File: config.mk
export PLATFORM = ihp-sg13g2
export DESIGN_NAME = uart_rx_byte_fifo
export DESIGN_NICKNAME = d
export VERILOG_FILES = /design/src/rtl/uart_rx_byte_fifo.sv
export SDC_FILE = /design/constraint.sdc
export NUM_CORES = 1
export LEC_CHECK = 0
export BUFFER_PORTS_ARGS = -buffer_cell sg13g2_buf_2
export CORE_MARGIN = 20
export CORE_UTILIZATION = 38
export CTS_CLUSTER_DIAMETER = 30
export DETAILED_ROUTE_END_ITERATION = 10
export GPL_TIMING_DRIVEN = 0
export SYNTH_ARGS = -nofsm -noshare
export SYNTH_HDL_FRONTEND = slang
export SYNTH_SLANG_ARGS = --single-unit
File: constraint.sdc
create_clock -name system_clk -period 2.17 [get_ports system_clk]
set_input_delay 0.434 -clock system_clk [delete_from_list [all_inputs] [get_ports system_clk]]
set_output_delay 0.434 -clock system_clk [all_outputs]
set_load 0.005 [all_outputs]
File: src/rtl/uart_rx_byte_fifo.sv
// rtl/uart_rx_byte_fifo.sv - receive-byte FIFO between a UART receiver and a valid/ready consumer
//
// Purpose:
//    Captures each received byte with its 2-bit error status on the rising edge
//    of rx_complete. Bytes are buffered in a 2^DEPTH_LOG2-entry
//    first-word-fall-through FIFO and presented over a valid/ready interface.
//    Fill level, almost-full, a sticky overflow flag and a saturating drop
//    counter are reported so lost bytes are always visible.
//
// Ports:
//    system_clk    in   system clock, rising edge
//    reset         in   asynchronous active-low reset
//    rx_complete   in   byte-done strobe (may stay high for several cycles)
//    rx_data       in   [7:0] received byte
//    rx_error_bit  in   [1:0] receiver status, nonzero = error
//    m_valid       out  head entry available
//    m_data        out  [7:0] head byte, 0 when m_valid=0
//    m_err         out  [1:0] head status, 0 when m_valid=0
//    m_ready       in   consumer accepts head when m_valid & m_ready
//    level         out  [DEPTH_LOG2:0] number of stored entries
//    almost_full   out  level >= AFULL_LEVEL
//    overflow      out  sticky, a byte was lost to a full FIFO
//    drop_count    out  [7:0] saturating count of lost or discarded bytes
//    clr_overflow  in   synchronous clear of overflow and drop_count

module uart_rx_byte_fifo #(
   parameter int DEPTH_LOG2  = 4,
   parameter int AFULL_LEVEL = 12,
   parameter int DROP_ERR    = 0
) (
   input  logic                  system_clk,
   input  logic                  reset,
   input  logic                  rx_complete,
   input  logic [7:0]            rx_data,
   input  logic [1:0]            rx_error_bit,
   output logic                  m_valid,
   output logic [7:0]            m_data,
   output logic [1:0]            m_err,
   input  logic                  m_ready,
   output logic [DEPTH_LOG2:0]   level,
   output logic                  almost_full,
   output logic                  overflow,
   output logic [7:0]            drop_count,
   input  logic                  clr_overflow
);

   localparam int                LP_ENTRIES = 1 << DEPTH_LOG2;
   localparam logic [DEPTH_LOG2:0] LP_FULL  = {1'b1, {DEPTH_LOG2{1'b0}}};
   localparam logic [DEPTH_LOG2:0] LP_AFULL = AFULL_LEVEL[DEPTH_LOG2:0];

   logic [9:0]            r_mem [0:LP_ENTRIES-1];
   logic [DEPTH_LOG2-1:0] r_wr_ptr;
   logic [DEPTH_LOG2-1:0] r_rd_ptr;
   logic [DEPTH_LOG2:0]   r_level;
   logic                  r_rx_complete_d;
   logic                  r_overflow;
   logic [7:0]            r_drop_count;

   logic                  w_push_req;
   logic                  w_err_drop;
   logic                  w_pop;
   logic                  w_full;
   logic                  w_push_ok;
   logic                  w_ovf_drop;
   logic                  w_drop;
   logic [9:0]            w_head;

   // Only the rising edge of the strobe pushes, so a long pulse stores once.
   assign w_push_req = rx_complete & ~r_rx_complete_d;
   assign w_err_drop = (DROP_ERR != 0) & w_push_req & (rx_error_bit != 2'b00);
   assign w_pop      = m_valid & m_ready;
   assign w_full     = (r_level == LP_FULL);
   // A full FIFO still accepts a push when the head leaves in the same cycle.
   assign w_push_ok  = w_push_req & ~w_err_drop & (~w_full | w_pop);
   assign w_ovf_drop = w_push_req & ~w_err_drop & w_full & ~w_pop;
   assign w_drop     = w_err_drop | w_ovf_drop;

   // Storage is deliberately not reset; level alone says what is valid.
   always_ff @(posedge system_clk) begin
      if (w_push_ok) begin
         r_mem[r_wr_ptr] <= {rx_error_bit, rx_data};
      end
   end

   always_ff @(posedge system_clk or negedge reset) begin
      if (!reset) begin
         r_wr_ptr        <= '0;
         r_rd_ptr        <= '0;
         r_level         <= '0;
         // Start "high" so a strobe already asserted at reset release is ignored.
         r_rx_complete_d <= 1'b1;
         r_overflow      <= 1'b0;
         r_drop_count    <= 8'h00;
      end else begin
         r_rx_complete_d <= rx_complete;

         if (w_push_ok) begin
            r_wr_ptr <= r_wr_ptr + 1'b1;
         end
         if (w_pop) begin
            r_rd_ptr <= r_rd_ptr + 1'b1;
         end

         if (w_push_ok && !w_pop) begin
            r_level <= r_level + 1'b1;
         end else if (!w_push_ok && w_pop) begin
            r_level <= r_level - 1'b1;
         end

         // A drop in the same cycle as a clear wins over the clear.
         if (w_ovf_drop) begin
            r_overflow <= 1'b1;
         end else if (clr_overflow) begin
            r_overflow <= 1'b0;
         end

         if (w_drop) begin
            if (clr_overflow) begin
               r_drop_count <= 8'h01;
            end else if (r_drop_count != 8'hFF) begin
               r_drop_count <= r_drop_count + 8'h01;
            end
         end else if (clr_overflow) begin
            r_drop_count <= 8'h00;
         end
      end
   end

   assign w_head      = r_mem[r_rd_ptr];
   assign m_valid     = (r_level != '0);
   assign m_data      = m_valid ? w_head[7:0] : 8'h00;
   assign m_err       = m_valid ? w_head[9:8] : 2'b00;
   assign level       = r_level;
   assign almost_full = (r_level >= LP_AFULL);
   assign overflow    = r_overflow;
   assign drop_count  = r_drop_count;

endmodule

==> metrics.txt, run 1 <==
# TYPE chip_impl_metric gauge
chip_impl_metric{name="syn_area_per_cell",unit="µm²"} 25.9
chip_impl_metric{name="post_synth_instance_area",unit="µm²"} 16400
chip_impl_metric{name="largest_net_degree_at_the_start_of_global_routing",unit=""} 17
chip_impl_info{name="cpLargestDelayFamily",value="buffers and inverters"} 1
chip_impl_metric{name="pwr-share-comb",unit=""} 0.279
chip_impl_metric{name="floorplan.core_area",unit="µm²"} 42300
chip_impl_metric{name="power_density",unit="nW/µm²"} 700
chip_impl_metric{name="die_w",unit="µm"} 248
chip_impl_metric{name="grt_pass1_vias",unit=""} 6144
chip_impl_metric{name="finalCritPeriodShare",unit=""} 0.946
chip_impl_metric{name="sum_of_negative_setup_slack",unit="ns"} 0
chip_impl_metric{name="hpwl",unit="mm"} 22.9
chip_impl_metric{name="crit_path_max_fanout",unit=""} 8
chip_impl_metric{name="clockBufferDepth",unit=""} 3
chip_impl_info{name="clk_root_buffer_cell",value="buf_8"} 1
chip_impl_metric{name="internal_power",unit="mW"} 11.0
chip_impl_metric{name="final_worst_clock_skew",unit="ns"} 0.00539
chip_impl_metric{name="postPlaceCellArea",unit="µm²"} 18200
chip_impl_metric{name="cap_viol_max_count",unit=""} 0
chip_impl_info{name="failed_checks",value="fanout limit"} 1
chip_impl_metric{name="synth.top_cell.area_share",unit=""} 0.547
chip_impl_metric{name="antenna-diode-count",unit=""} 0
chip_impl_metric{name="die_span_y",unit="µm"} 248
chip_impl_info{name="yosys_most_used_dff",value="dfrbpq_1"} 1
chip_impl_info{name="critPathLaunchType",value="flip-flop"} 1
chip_impl_metric{name="fin_nets",unit=""} 949
chip_impl_metric{name="timing_worst_slew_pin_value",unit="ns"} 0.329
chip_impl_metric{name="fanout_violations",unit=""} 1
chip_impl_metric{name="clk_transition_reported_paths",unit="ns"} 0.03
chip_impl_metric{name="achievable-frequency",unit="MHz"} 487
chip_impl_metric{name="areaGrowthSynthToFinish",unit="%"} 22.6
chip_impl_metric{name="initial_core_util",unit=""} 0.387
chip_impl_metric{name="wl_final",unit="mm"} 30.2
chip_impl_info{name="min-delay-path-class",value="in2reg"} 1
chip_impl_info{name="synth.top_cells.by_area",value="dfrbpq_1 55%, mux2_1 19%, mux4_1 9.3%"} 1
chip_impl_metric{name="clock_latency",unit="ns"} 0.37
chip_impl_metric{name="crit_path_max_incr_delay",unit="ns"} 0.21
chip_impl_metric{name="cp.buffers_inverters",unit=""} 6
chip_impl_metric{name="floorplan.die_area",unit="µm²"} 61400
chip_impl_info{name="grt_setup_unrepaired",value="no"} 1
chip_impl_metric{name="sequential_power_share",unit=""} 0.487
chip_impl_metric{name="routed_wire_length_per_instance",unit="µm"} 32.1
chip_impl_metric{name="power.leakage",unit="nW"} 1550
chip_impl_metric{name="global_route.overflow_total",unit=""} 0
chip_impl_metric{name="grtUsageTotal",unit=""} 0.0666
chip_impl_metric{name="cp_data_required_time",unit="ns"} 1.74
chip_impl_metric{name="design_area",unit="µm²"} 20100
chip_impl_metric{name="synthesis.instances",unit=""} 634
chip_impl_metric{name="post-route-worst-setup-slack",unit="ns"} 0.117
chip_impl_metric{name="number_of_clock_buffers_inserted_by_tritoncts",unit=""} 49
chip_impl_metric{name="netSwitchingFraction",unit=""} 0.217
chip_impl_info{name="crit_path_cell_trace",value="buf_8, buf_4, buf_8, buf_2, buf_8, mux2_1, o21ai_1, a21oi_2, buf_2"} 1
chip_impl_info{name="sort_of_element_at_the_end_of_the_critical_path",value="output pin"} 1
chip_impl_metric{name="avgViaCountPerCell",unit=""} 5.98
chip_impl_metric{name="floorplan.tapcells",unit=""} 0
chip_impl_metric{name="arrival",unit="ns"} 1.62
chip_impl_info{name="run_status",value="finished, violations left"} 1
chip_impl_metric{name="ioPinCount",unit=""} 41
chip_impl_metric{name="final_period_minus_worst_setup_slack",unit="ns"} 2.05
chip_impl_metric{name="placement.setup.worst_slack",unit="ns"} -0.170
chip_impl_metric{name="numPortBuffers",unit=""} 30
chip_impl_metric{name="post_route_cells_drive_above_1_share",unit=""} 0.175
chip_impl_metric{name="antenna_violation_net_count_after_detailed_routing",unit=""} 0
chip_impl_metric{name="routed-via-count",unit=""} 5623
chip_impl_metric{name="rows",unit=""} 54
chip_impl_metric{name="slew-limit-headroom",unit=""} 0.869
chip_impl_metric{name="first_pass_iteration_count_of_the_detailed_router",unit=""} 4
chip_impl_info{name="synth_top_cell_by_area",value="dfrbpq_1"} 1
chip_impl_metric{name="synth_cell_type_count",unit=""} 34
chip_impl_metric{name="final_setup_violations",unit=""} 0
chip_impl_metric{name="power.share.clock",unit=""} 0.234
chip_impl_metric{name="number_of_antenna_violations_at_the_first_check_in_global_routing",unit=""} 0
chip_impl_metric{name="sequential_to_total_area_share_from_yosys_stat",unit=""} 0.547
chip_impl_info{name="yosys.cell_count.top_type",value="dfrbpq_1"} 1
chip_impl_metric{name="timing_max_transition_violations_final",unit=""} 0
chip_impl_info{name="worst-setup-path-type",value="reg2out"} 1
chip_impl_metric{name="gp_congestion",unit=""} 0.464
chip_impl_metric{name="drt_iter0_drc",unit=""} 250
chip_impl_metric{name="irDropWorstVdd",unit="mV"} 7.78
chip_impl_metric{name="first_pass_grt_wire_length",unit="mm"} 45.4
chip_impl_metric{name="h_tree_lvls",unit=""} 5
chip_impl_metric{name="filler_cell_count",unit=""} 2323
chip_impl_info{name="cp_common_cell",value="buf_8"} 1
chip_impl_metric{name="total_switching_power",unit="mW"} 3.05
chip_impl_info{name="cts_tree",value="built"} 1
chip_impl_info{name="synth_common_cells",value="183 x dfrbpq_1, 172 x mux2_1, 40 x mux4_1"} 1
chip_impl_metric{name="cts_sinks",unit=""} 183
chip_impl_metric{name="drc",unit=""} 0
chip_impl_metric{name="hold_viol_final",unit=""} 0
chip_impl_metric{name="synth_warnings",unit=""} 1
chip_impl_metric{name="ffs_latches_synth",unit=""} 183
chip_impl_info{name="worst_path_max_delay_cell",value="dfrbpq_1"} 1
-- registers in the layout (all words and copies together), names as in the netlist --
signal           cells
r_mem              160
drop_count           8
level                5
r_rd_ptr             4
r_wr_ptr             4
overflow             1
r_rx_complete_d      1
-- layer usage --
metal	track usage	vias to the layer above	wire, µm
Metal1	-	2931	-
Metal2	0.164	2633	16300
Metal3	0.108	52	13600
Metal4	0	7	350
Metal5	0	-	40
-- power groups by stage --
stage               registers, mW  logic, mW  clock network (mW)
global route                 6.96       4.21                3.47
global placement             6.89       3.56                   0
finish                       6.86       3.92                3.29
floorplan                    6.74       2.80                   0
CTS                          6.87       3.85                3.32
detailed placement           6.91       3.71                   0
-- what timing repair did --
| action | CTS | global route |
|---|---|---|
| resized for setup | 34 | 27 |
| setup buffers | 13 | 0 |
| endpoints found under the setup margin | 11 | 65 |
| pin swaps | 2 | 2 |
| hold buffers | 0 | 0 |
-- placed cells by master (no fill, tap or decap), types with 2 or more instances in the layout --
| cell type | n |
|---|---|
| nand2_1 | 19 |
| mux4_1 | 40 |
| buf_16 | 18 |
| buf_2 | 41 |
| and2_1 | 3 |
| nand2b_1 | 15 |
| a21oi_1 | 17 |
| buf_4 | 31 |
| and4_1 | 2 |
| or2_1 | 2 |
| nor3_1 | 7 |
| nand4_1 | 5 |
| or4_1 | 3 |
| xnor2_1 | 6 |
| a21oi_2 | 6 |
| nor2b_1 | 4 |
| o21ai_1 | 33 |
| dlygate4sd2_1 | 10 |
| nand3_1 | 9 |
| and3_1 | 6 |
| nand3b_1 | 4 |
| buf_1 | 45 |
| nor2_1 | 7 |
| tiehi | 160 |
| buf_8 | 63 |
| a221oi_1 | 3 |
| xor2_1 | 4 |
| inv_1 | 17 |
| nor4_2 | 2 |
| dfrbpq_1 | 182 |
| mux2_1 | 172 |
-- worst register-to-register path: cells and delay by family, from the launching register on --
kind,cells,stage delay (ns)
AOI/OAI and AO/OA,1,0.08
and+or+nand+nor,2,0.23
buffers and inverters,15,1.24
muxes,1,0.15
DFF,1,0.20
-- worst paths after layout --
path	startpoint	end	slack, ns	depth (start not counted)
setup / recovery	r_rd_ptr[0]	m_data[4]	0.12	9
hold / removal	rx_complete	r_rx_complete_d	0.21	2
max in group asynchronous	reset	r_wr_ptr[0]	1.53	2
setup reg to reg	level[0]	r_mem[1][7]	0.14	19
hold reg to reg	overflow	overflow	0.29	2
min in group asynchronous	reset	r_rd_ptr[3]	0.29	1
-- through the flow --
| step | cells | utilization | power (mW) | hold WS (ns) |
|---|---|---|---|---|
| 6_report | 941 | 0.475 | 14.1 | 0.212 |
| 5_1_grt | 941 | 0.475 | 14.6 | 0.196 |
| 4_1_cts | 941 | 0.471 | 14.0 | 0.193 |
| 3_5_place_dp | 871 | 0.429 | 10.6 | 0.284 |
| 3_3_place_gp | 823 | 0.421 | 10.4 | 0.281 |
| 2_1_floorplan | 793 | - | 9.54 | 0.277 |
-- logic make-up (layout without fill, tap and decap cells) --
logic type                after synthesis  count (layout)  share of synthesized area
AOI/OAI and AO/OA                      59              59                     0.0343
xor gates and xnor gates               10              10                    0.00885
buffers and inverters                  77             225                     0.0715
DFF                                   183             183                      0.547
muxes                                 212             212                      0.283
other                                   1             160                   0.000443
and+or+nand+nor                        92              92                     0.0547
-- final cells by class --
type | instances | area, µm² | area share
clock inverters | 9 | 49.0 | 0.00244
inverters | 8 | 43.5 | 0.00217
clock buffers | 49 | 1500 | 0.0749
flip-flops and latches | 183 | 8970 | 0.446
multi-input cells | 373 | 6270 | 0.312
plain buffers | 68 | 1170 | 0.0584
tie cells | 160 | 1160 | 0.0578
repair buffers | 91 | 918 | 0.0457
Power figures use the tool's default switching activity.
==> run 2: changes to the inputs <==
ABC_AREA = 1   (was not set)
CORE_UTILIZATION = 65   (was 38)
PLACE_DENSITY = 0.87   (was not set)
SLEW_MARGIN = 20   (was not set)
==> run 2 against run 1 <==
  * The flow still finishes with violations (fanout limit)
  * Critical path depth is the same
  * Routed wire length up 37%
  * Combinational power barely moved
  * Clock power about the same
  * Non-clock buffer count rose by 25
  * Die area down 37%
  * Final cell count up 40%
  * Synthesized cell count increased by 55%
  * Power barely moved
  * Via count is 49% higher
==> metrics.txt, run 2 <==
# TYPE chip_impl_metric gauge
chip_impl_metric{name="initial_core_util",unit=""} 0.673
chip_impl_info{name="synth_common_cells",value="217 x nand2_1, 183 x dfrbpq_1, 174 x o21ai_1"} 1
chip_impl_metric{name="total_power_after_layout",unit="mW"} 14.1
chip_impl_metric{name="timing_max_transition_violations_final",unit=""} 0
chip_impl_metric{name="routed_wire_length_per_instance",unit="µm"} 31.4
chip_impl_metric{name="post_synth_instance_area",unit="µm²"} 15900
chip_impl_metric{name="global_route.overflow_total",unit=""} 0
chip_impl_metric{name="final_setup_violations",unit=""} 0
chip_impl_metric{name="die_w",unit="µm"} 196
chip_impl_metric{name="antenna-diode-count",unit=""} 0
chip_impl_metric{name="fin_nets",unit=""} 1322
chip_impl_metric{name="synthesis.instances",unit=""} 983
chip_impl_info{name="cts_tree",value="built"} 1
chip_impl_metric{name="clk_transition_reported_paths",unit="ns"} 0.03
chip_impl_metric{name="h_tree_lvls",unit=""} 5
chip_impl_info{name="yosys_most_used_dff",value="dfrbpq_1"} 1
chip_impl_info{name="run_status",value="finished, violations left"} 1
chip_impl_info{name="grt_setup_unrepaired",value="yes"} 1
chip_impl_metric{name="number_of_flip_flops_in_the_largest_register",unit=""} 160
chip_impl_metric{name="post_route_cells_drive_above_1_share",unit=""} 0.141
chip_impl_metric{name="die_span_y",unit="µm"} 196
chip_impl_metric{name="areaGrowthSynthToFinish",unit="%"} 24.4
chip_impl_metric{name="power.leakage",unit="nW"} 393
chip_impl_metric{name="synth_warnings",unit=""} 1
chip_impl_metric{name="hpwl",unit="mm"} 29.4
chip_impl_info{name="mostFrequentLayoutCells",value="217 x nand2_1, 182 x dfrbpq_1, 174 x o21ai_1, 160 x tiehi, 113 x nand3_1"} 1
chip_impl_metric{name="first_pass_iteration_count_of_the_detailed_router",unit=""} 4
chip_impl_metric{name="cap_viol_max_count",unit=""} 0
chip_impl_metric{name="number_of_antenna_violations_at_the_first_check_in_global_routing",unit=""} 0
chip_impl_info{name="worst-setup-path-type",value="reg2out"} 1
chip_impl_metric{name="number_of_clock_buffers_inserted_by_tritoncts",unit=""} 49
chip_impl_metric{name="hold_viol_final",unit=""} 0
chip_impl_metric{name="synth_cell_type_count",unit=""} 22
chip_impl_metric{name="gp_congestion",unit=""} 0.530
chip_impl_metric{name="floorplan.die_area",unit="µm²"} 38500
chip_impl_metric{name="crit_path_max_fanout",unit=""} 8
chip_impl_metric{name="irDropWorstVdd",unit="mV"} 8.10
chip_impl_metric{name="drt_iter0_drc",unit=""} 801
chip_impl_metric{name="ctsHoldBuffers",unit=""} 0
chip_impl_metric{name="clock_latency",unit="ns"} 0.38
chip_impl_metric{name="post_synthesis_compound_gate_area_fraction",unit=""} 0.132
chip_impl_metric{name="final_worst_clock_skew",unit="ns"} 0.00592
chip_impl_metric{name="grtUsageTotal",unit=""} 0.138
chip_impl_metric{name="first_pass_grt_wire_length",unit="mm"} 59.3
chip_impl_metric{name="ioPinCount",unit=""} 41
chip_impl_metric{name="placement.setup.worst_slack",unit="ns"} 0.117
chip_impl_metric{name="metal4RoutedLength",unit="mm"} 4.31
chip_impl_metric{name="arrival",unit="ns"} 1.72
chip_impl_metric{name="post-route-worst-setup-slack",unit="ns"} 0.0200
chip_impl_metric{name="synthMuxAreaShare",unit=""} 0
chip_impl_metric{name="synth.top_cell.area_share",unit=""} 0.565
chip_impl_metric{name="achievable-frequency",unit="MHz"} 465
chip_impl_metric{name="ffs_latches_synth",unit=""} 183
chip_impl_metric{name="antenna_violation_net_count_after_detailed_routing",unit=""} 0
chip_impl_metric{name="routedLengthmetal2",unit="mm"} 18.6
chip_impl_metric{name="finalCritPeriodShare",unit=""} 0.991
chip_impl_metric{name="post_synth_xor_area_fraction",unit=""} 0.0101
chip_impl_metric{name="fanout_violations",unit=""} 1
chip_impl_metric{name="syn_area_per_cell",unit="µm²"} 16.1
chip_impl_metric{name="cts_sinks",unit=""} 183
chip_impl_info{name="top_register",value="r_mem"} 1
chip_impl_info{name="final_common_cell",value="nand2_1"} 1
chip_impl_metric{name="timing_worst_slew_pin_value",unit="ns"} 0.342
chip_impl_info{name="synth.top_cells.by_area",value="dfrbpq_1 56%, o21ai_1 9.9%, nand2_1 9.9%"} 1
chip_impl_info{name="synth_top_cell_by_area",value="dfrbpq_1"} 1
chip_impl_metric{name="dr_wl_metal3",unit="mm"} 18.3
chip_impl_metric{name="cp_data_required_time",unit="ns"} 1.74
chip_impl_metric{name="grt_pass1_vias",unit=""} 8030
chip_impl_metric{name="largest_net_degree_at_the_start_of_global_routing",unit=""} 17
chip_impl_metric{name="sequential_to_total_area_share_from_yosys_stat",unit=""} 0.565
chip_impl_metric{name="avgViaCountPerCell",unit=""} 6.37
chip_impl_metric{name="floorplan.tapcells",unit=""} 0
chip_impl_metric{name="rows",unit=""} 40
chip_impl_metric{name="floorplan.core_area",unit="µm²"} 23600
chip_impl_info{name="critPathLaunchType",value="flip-flop"} 1
chip_impl_metric{name="clockBufferDepth",unit=""} 3
chip_impl_metric{name="drc",unit=""} 0
chip_impl_metric{name="routed-via-count",unit=""} 8375
chip_impl_metric{name="slew-limit-headroom",unit=""} 0.864
chip_impl_info{name="failed_checks",value="fanout limit"} 1
chip_impl_metric{name="final_period_minus_worst_setup_slack",unit="ns"} 2.15
chip_impl_info{name="yosys.cell_count.top_type",value="nand2_1"} 1
chip_impl_info{name="dominant_combinational_cell_family_by_area_after_synthesis",value="simple AND/OR/NAND/NOR gates"} 1
chip_impl_metric{name="area_fraction_in_and_or_nand_and_nor_cells_after_synthesis",unit=""} 0.238
chip_impl_info{name="clk_root_buffer_cell",value="buf_8"} 1
chip_impl_metric{name="wl_final",unit="mm"} 41.2
chip_impl_info{name="sort_of_element_at_the_end_of_the_critical_path",value="output pin"} 1
chip_impl_info{name="routed.top_layer",value="Metal5"} 1
chip_impl_metric{name="numPortBuffers",unit=""} 40
chip_impl_metric{name="power_density",unit="nW/µm²"} 712
chip_impl_info{name="min-delay-path-class",value="in2reg"} 1
-- run 2: through the flow --
stage               cell area [µm²]  setup TNS, ns  utilization  hold WS [ns]  std cells
floorplan                     17000              0            -         0.265       1142
global placement              17400              0        0.737         0.275       1182
detailed placement            17900              0        0.760         0.279       1256
CTS                           19600              0        0.831         0.172       1314
global route                  19800         -0.189        0.838         0.165       1314
finish                        19800              0        0.838         0.187       1314
-- run 2: layer usage --
metal | track usage | vias up
Metal5 | 0 | -
Metal2 | 0.335 | 3894
Metal3 | 0.221 | 562
Metal4 | 0.0117 | 8
Metal1 | - | 3911
-- run 2: cell families after synthesis --
logic type                Yosys count
AOI/OAI and AO/OA                 227
xor gates and xnor gates           11
buffers and inverters             107
DFF                               183
other                               1
and+or+nand+nor                   454
-- run 2: layout make-up --
type | instances | area [µm²]
sequential | 183 | 8970
multi-input combinational | 692 | 6060
fill | 831 | 3830
clock buffer | 49 | 1500
tie | 160 | 1160
timing repair buffer | 115 | 1080
buffer | 69 | 724
inverter | 37 | 212
clock inverter | 9 | 49.0
-- run 2: worst paths after layout --
kind / from / end / slack [ns] / cells after the start
worst max-delay path: r_rd_ptr[0] / m_data[7] / 0.02 / 9
worst min-delay path: rx_complete / r_rx_complete_d / 0.19 / 2
worst max register to register: level[1] / r_mem[6][5] / 0.52 / 10
worst min register to register: r_mem[0][8] / r_mem[0][8] / 0.29 / 2
max in group asynchronous: reset / level[0] / 1.42 / 3
min in group asynchronous: reset / level[2] / 0.41 / 2
-- run 2: repair_timing --
action / 4_1_cts / 5_1_grt
hold endpoints to repair: 0 / 0
setup endpoints to repair: 10 / 10
gates resized for setup: 36 / 31
pin swaps: 5 / 12
setup buffers: 0 / 1
-- run 2: critical path: stages (launching register included) --
cell	delay, ns
dfrbpq_2	0.20
buf_8	0.10
buf_1	0.13
buf_4	0.14
nand2b_1	0.06
nand3_1	0.19
nand3_1	0.10
nand3_1	0.14
a21oi_1	0.15
buf_2	0.11
-- run 2: power breakdown --
part           switching [mW]  internal (mW)  total [mW]
logic                    2.37           1.54        3.91
registers               0.503           6.37        6.87
clock network            1.10           2.20        3.30
==> run 3: changes to the inputs <==
SETUP_SLACK_MARGIN = 0.4   (was not set)
==> run 3 against run 2 <==
  * The run still ends with fanout limit unresolved
  * Design area up 3.8%
  * Register-to-register slack got worse by 0.08 ns
  * Sequential power increased by 0.9%
  * Die area is the same
  * Flip-flop and latch count stayed put
  * Power is 7.4% higher
  * First-iteration DRC count up 70%
  * Critical path type unchanged
  * Largest power group unchanged
==> metrics.txt, run 3 (same netlist as run 2, synthesis figures left out) <==
# TYPE chip_impl_metric gauge
chip_impl_metric{name="metal4RoutedLength",unit="mm"} 8.44
chip_impl_metric{name="avgViaCountPerCell",unit=""} 7.01
chip_impl_info{name="final_common_cell",value="nand2_1"} 1
chip_impl_metric{name="hpwl",unit="mm"} 29.4
chip_impl_metric{name="power_density",unit="nW/µm²"} 737
chip_impl_info{name="sort_of_element_at_the_end_of_the_critical_path",value="output pin"} 1
chip_impl_info{name="run_status",value="finished, violations left"} 1
chip_impl_metric{name="drt_iter0_drc",unit=""} 1359
chip_impl_metric{name="achievable-frequency",unit="MHz"} 463
chip_impl_info{name="routed.top_layer",value="Metal5"} 1
chip_impl_metric{name="number_of_clock_buffers_inserted_by_tritoncts",unit=""} 49
chip_impl_metric{name="filler_cell_count",unit=""} 665
chip_impl_metric{name="die_w",unit="µm"} 196
chip_impl_metric{name="hold_viol_final",unit=""} 0
chip_impl_metric{name="dr_wl_metal3",unit="mm"} 20.0
chip_impl_metric{name="floorplan.core_area",unit="µm²"} 23600
chip_impl_metric{name="die_span_y",unit="µm"} 196
chip_impl_metric{name="filler_free_cell_count_of_the_finished_design",unit=""} 1335
chip_impl_metric{name="rows",unit=""} 40
chip_impl_info{name="min-delay-path-class",value="in2reg"} 1
chip_impl_metric{name="fin_nets",unit=""} 1343
chip_impl_metric{name="antenna_violation_net_count_after_detailed_routing",unit=""} 0
chip_impl_metric{name="final_setup_violations",unit=""} 0
chip_impl_info{name="clk_root_buffer_cell",value="buf_8"} 1
chip_impl_metric{name="power.leakage",unit="nW"} 388
chip_impl_metric{name="global_route.overflow_total",unit=""} 0
chip_impl_metric{name="routedLengthmetal2",unit="mm"} 19.8
chip_impl_metric{name="placedCellCount",unit=""} 1256
chip_impl_metric{name="placement.setup.worst_slack",unit="ns"} 0.117
chip_impl_metric{name="slew-limit-headroom",unit=""} 0.855
chip_impl_metric{name="cts_sinks",unit=""} 183
chip_impl_info{name="mostFrequentLayoutCells",value="216 x nand2_1, 182 x dfrbpq_1, 174 x o21ai_1, 160 x tiehi, 113 x nand3_1"} 1
chip_impl_metric{name="numPortBuffers",unit=""} 40
chip_impl_metric{name="clk_transition_reported_paths",unit="ns"} 0.03
chip_impl_metric{name="finalCoreUtilization",unit=""} 0.870
chip_impl_metric{name="post-route-worst-setup-slack",unit="ns"} 0.00889
chip_impl_metric{name="clockBufferDepth",unit=""} 3
chip_impl_info{name="cts_tree",value="built"} 1
chip_impl_metric{name="h_tree_lvls",unit=""} 5
chip_impl_metric{name="floorplan.die_area",unit="µm²"} 38500
chip_impl_metric{name="largest_net_degree_at_the_start_of_global_routing",unit=""} 17
chip_impl_metric{name="crit_path_max_fanout",unit=""} 8
chip_impl_metric{name="arrival",unit="ns"} 1.73
chip_impl_metric{name="final_period_minus_worst_setup_slack",unit="ns"} 2.16
chip_impl_metric{name="register_area",unit="µm²"} 8970
chip_impl_info{name="critPathLaunchType",value="flip-flop"} 1
chip_impl_metric{name="floorplan.tapcells",unit=""} 0
chip_impl_metric{name="routed-via-count",unit=""} 9360
chip_impl_metric{name="fanout_violations",unit=""} 1
chip_impl_metric{name="number_of_flip_flops_in_the_largest_register",unit=""} 160
chip_impl_metric{name="total_power_after_layout",unit="mW"} 15.1
chip_impl_info{name="grt_setup_unrepaired",value="yes"} 1
chip_impl_metric{name="number_of_antenna_violations_at_the_first_check_in_global_routing",unit=""} 0
chip_impl_metric{name="cap_viol_max_count",unit=""} 0
chip_impl_metric{name="wl_final",unit="mm"} 48.8
chip_impl_info{name="worst-setup-path-type",value="reg2out"} 1
chip_impl_metric{name="post_route_cells_drive_above_1_share",unit=""} 0.158
chip_impl_metric{name="routed_wire_length_per_instance",unit="µm"} 36.5
chip_impl_metric{name="clock_latency",unit="ns"} 0.38
chip_impl_metric{name="final_worst_clock_skew",unit="ns"} 0.00817
chip_impl_info{name="failed_checks",value="fanout limit"} 1
chip_impl_metric{name="timing_max_transition_violations_final",unit=""} 0
chip_impl_metric{name="ioPinCount",unit=""} 41
chip_impl_metric{name="grtUsageTotal",unit=""} 0.152
chip_impl_metric{name="areaGrowthSynthToFinish",unit="%"} 29.2
chip_impl_metric{name="initial_core_util",unit=""} 0.673
chip_impl_metric{name="drc",unit=""} 0
chip_impl_metric{name="antenna-diode-count",unit=""} 0
chip_impl_metric{name="first_pass_grt_wire_length",unit="mm"} 65.2
chip_impl_metric{name="gp_congestion",unit=""} 0.530
chip_impl_metric{name="grt_pass1_vias",unit=""} 8546
chip_impl_metric{name="irDropWorstVdd",unit="mV"} 17.0
chip_impl_metric{name="cp_data_required_time",unit="ns"} 1.74
chip_impl_metric{name="multi_input_comb_area",unit="µm²"} 6090
chip_impl_metric{name="finalCritPeriodShare",unit=""} 0.996
chip_impl_metric{name="timing_worst_slew_pin_value",unit="ns"} 0.365
chip_impl_metric{name="first_pass_iteration_count_of_the_detailed_router",unit=""} 6
chip_impl_info{name="top_register",value="r_mem"} 1
## run 3: cell types whose count changed in the layout (fill, tap and decap cells not counted), moves of 3 or more
cell,delta
buf_16,+10
buf_4,-4
a21oi_2,+4
buf_2,+3
a21oi_1,-4
buf_8,+12
## run 3: cell type report
type                       count  area share
tie                          160      0.0566
sequential                   183       0.437
inverter                      37      0.0117
buffer                        70      0.0439
timing repair buffer         135      0.0783
multi-input combinational    692       0.297
clock buffer                  49      0.0733
clock inverter                 9     0.00239
## run 3: final timing paths
kind / slack, ns / cells after the start / start / endpoint
worst max-delay path: 0.009 / 8 / r_rd_ptr[1] / m_err[1]
worst min-delay path: 0.19 / 2 / rx_complete / r_rx_complete_d
worst max register to register: 0.44 / 11 / level[1] / r_mem[6][7]
worst min register to register: 0.29 / 2 / r_mem[0][8] / r_mem[0][8]
max in group asynchronous: 1.41 / 3 / reset / r_wr_ptr[0]
min in group asynchronous: 0.41 / 2 / reset / level[2]
## run 3: critical path, cell delays in order (launching register included)
cell and delay [ns]:
dfrbpq_1 0.20, inv_2 0.12, buf_2 0.13, buf_4 0.15, nand3_1 0.29, nand3_1 0.15, nand3_1 0.13, a21oi_2 0.10
buf_2 0.09
## run 3: report_power, final
part / switching [mW] / internal [mW] / total, mW
Sequential: 0.563 / 6.37 / 6.93
Clock: 1.16 / 2.20 / 3.36
Combinational: 2.75 / 2.08 / 4.83
Total: 4.47 / 10.6 / 15.1
## run 3: timing repair
action / CTS / global route
pin swaps: 33 / 27
hold buffers: 0 / 0
resized for setup: 111 / 19
setup endpoints to repair: 10 / 11
setup buffers: 8 / 13
## run 3: stage by stage
stage          setup TNS (ns)  instance area, µm²  hold slack (ns)
3_5_place_dp                0               17900            0.279
3_3_place_gp                0               17400            0.275
2_1_floorplan               0               17000            0.265
5_1_grt                -0.175               20500            0.169
6_report                    0               20500            0.187
4_1_cts                     0               20200            0.172
## run 3: routing by layer
metal,vias to the layer above,track usage
Metal3,1019,0.230
Metal1,3956,-
Metal4,98,0.0398
Metal5,-,0
Metal2,4287,0.358
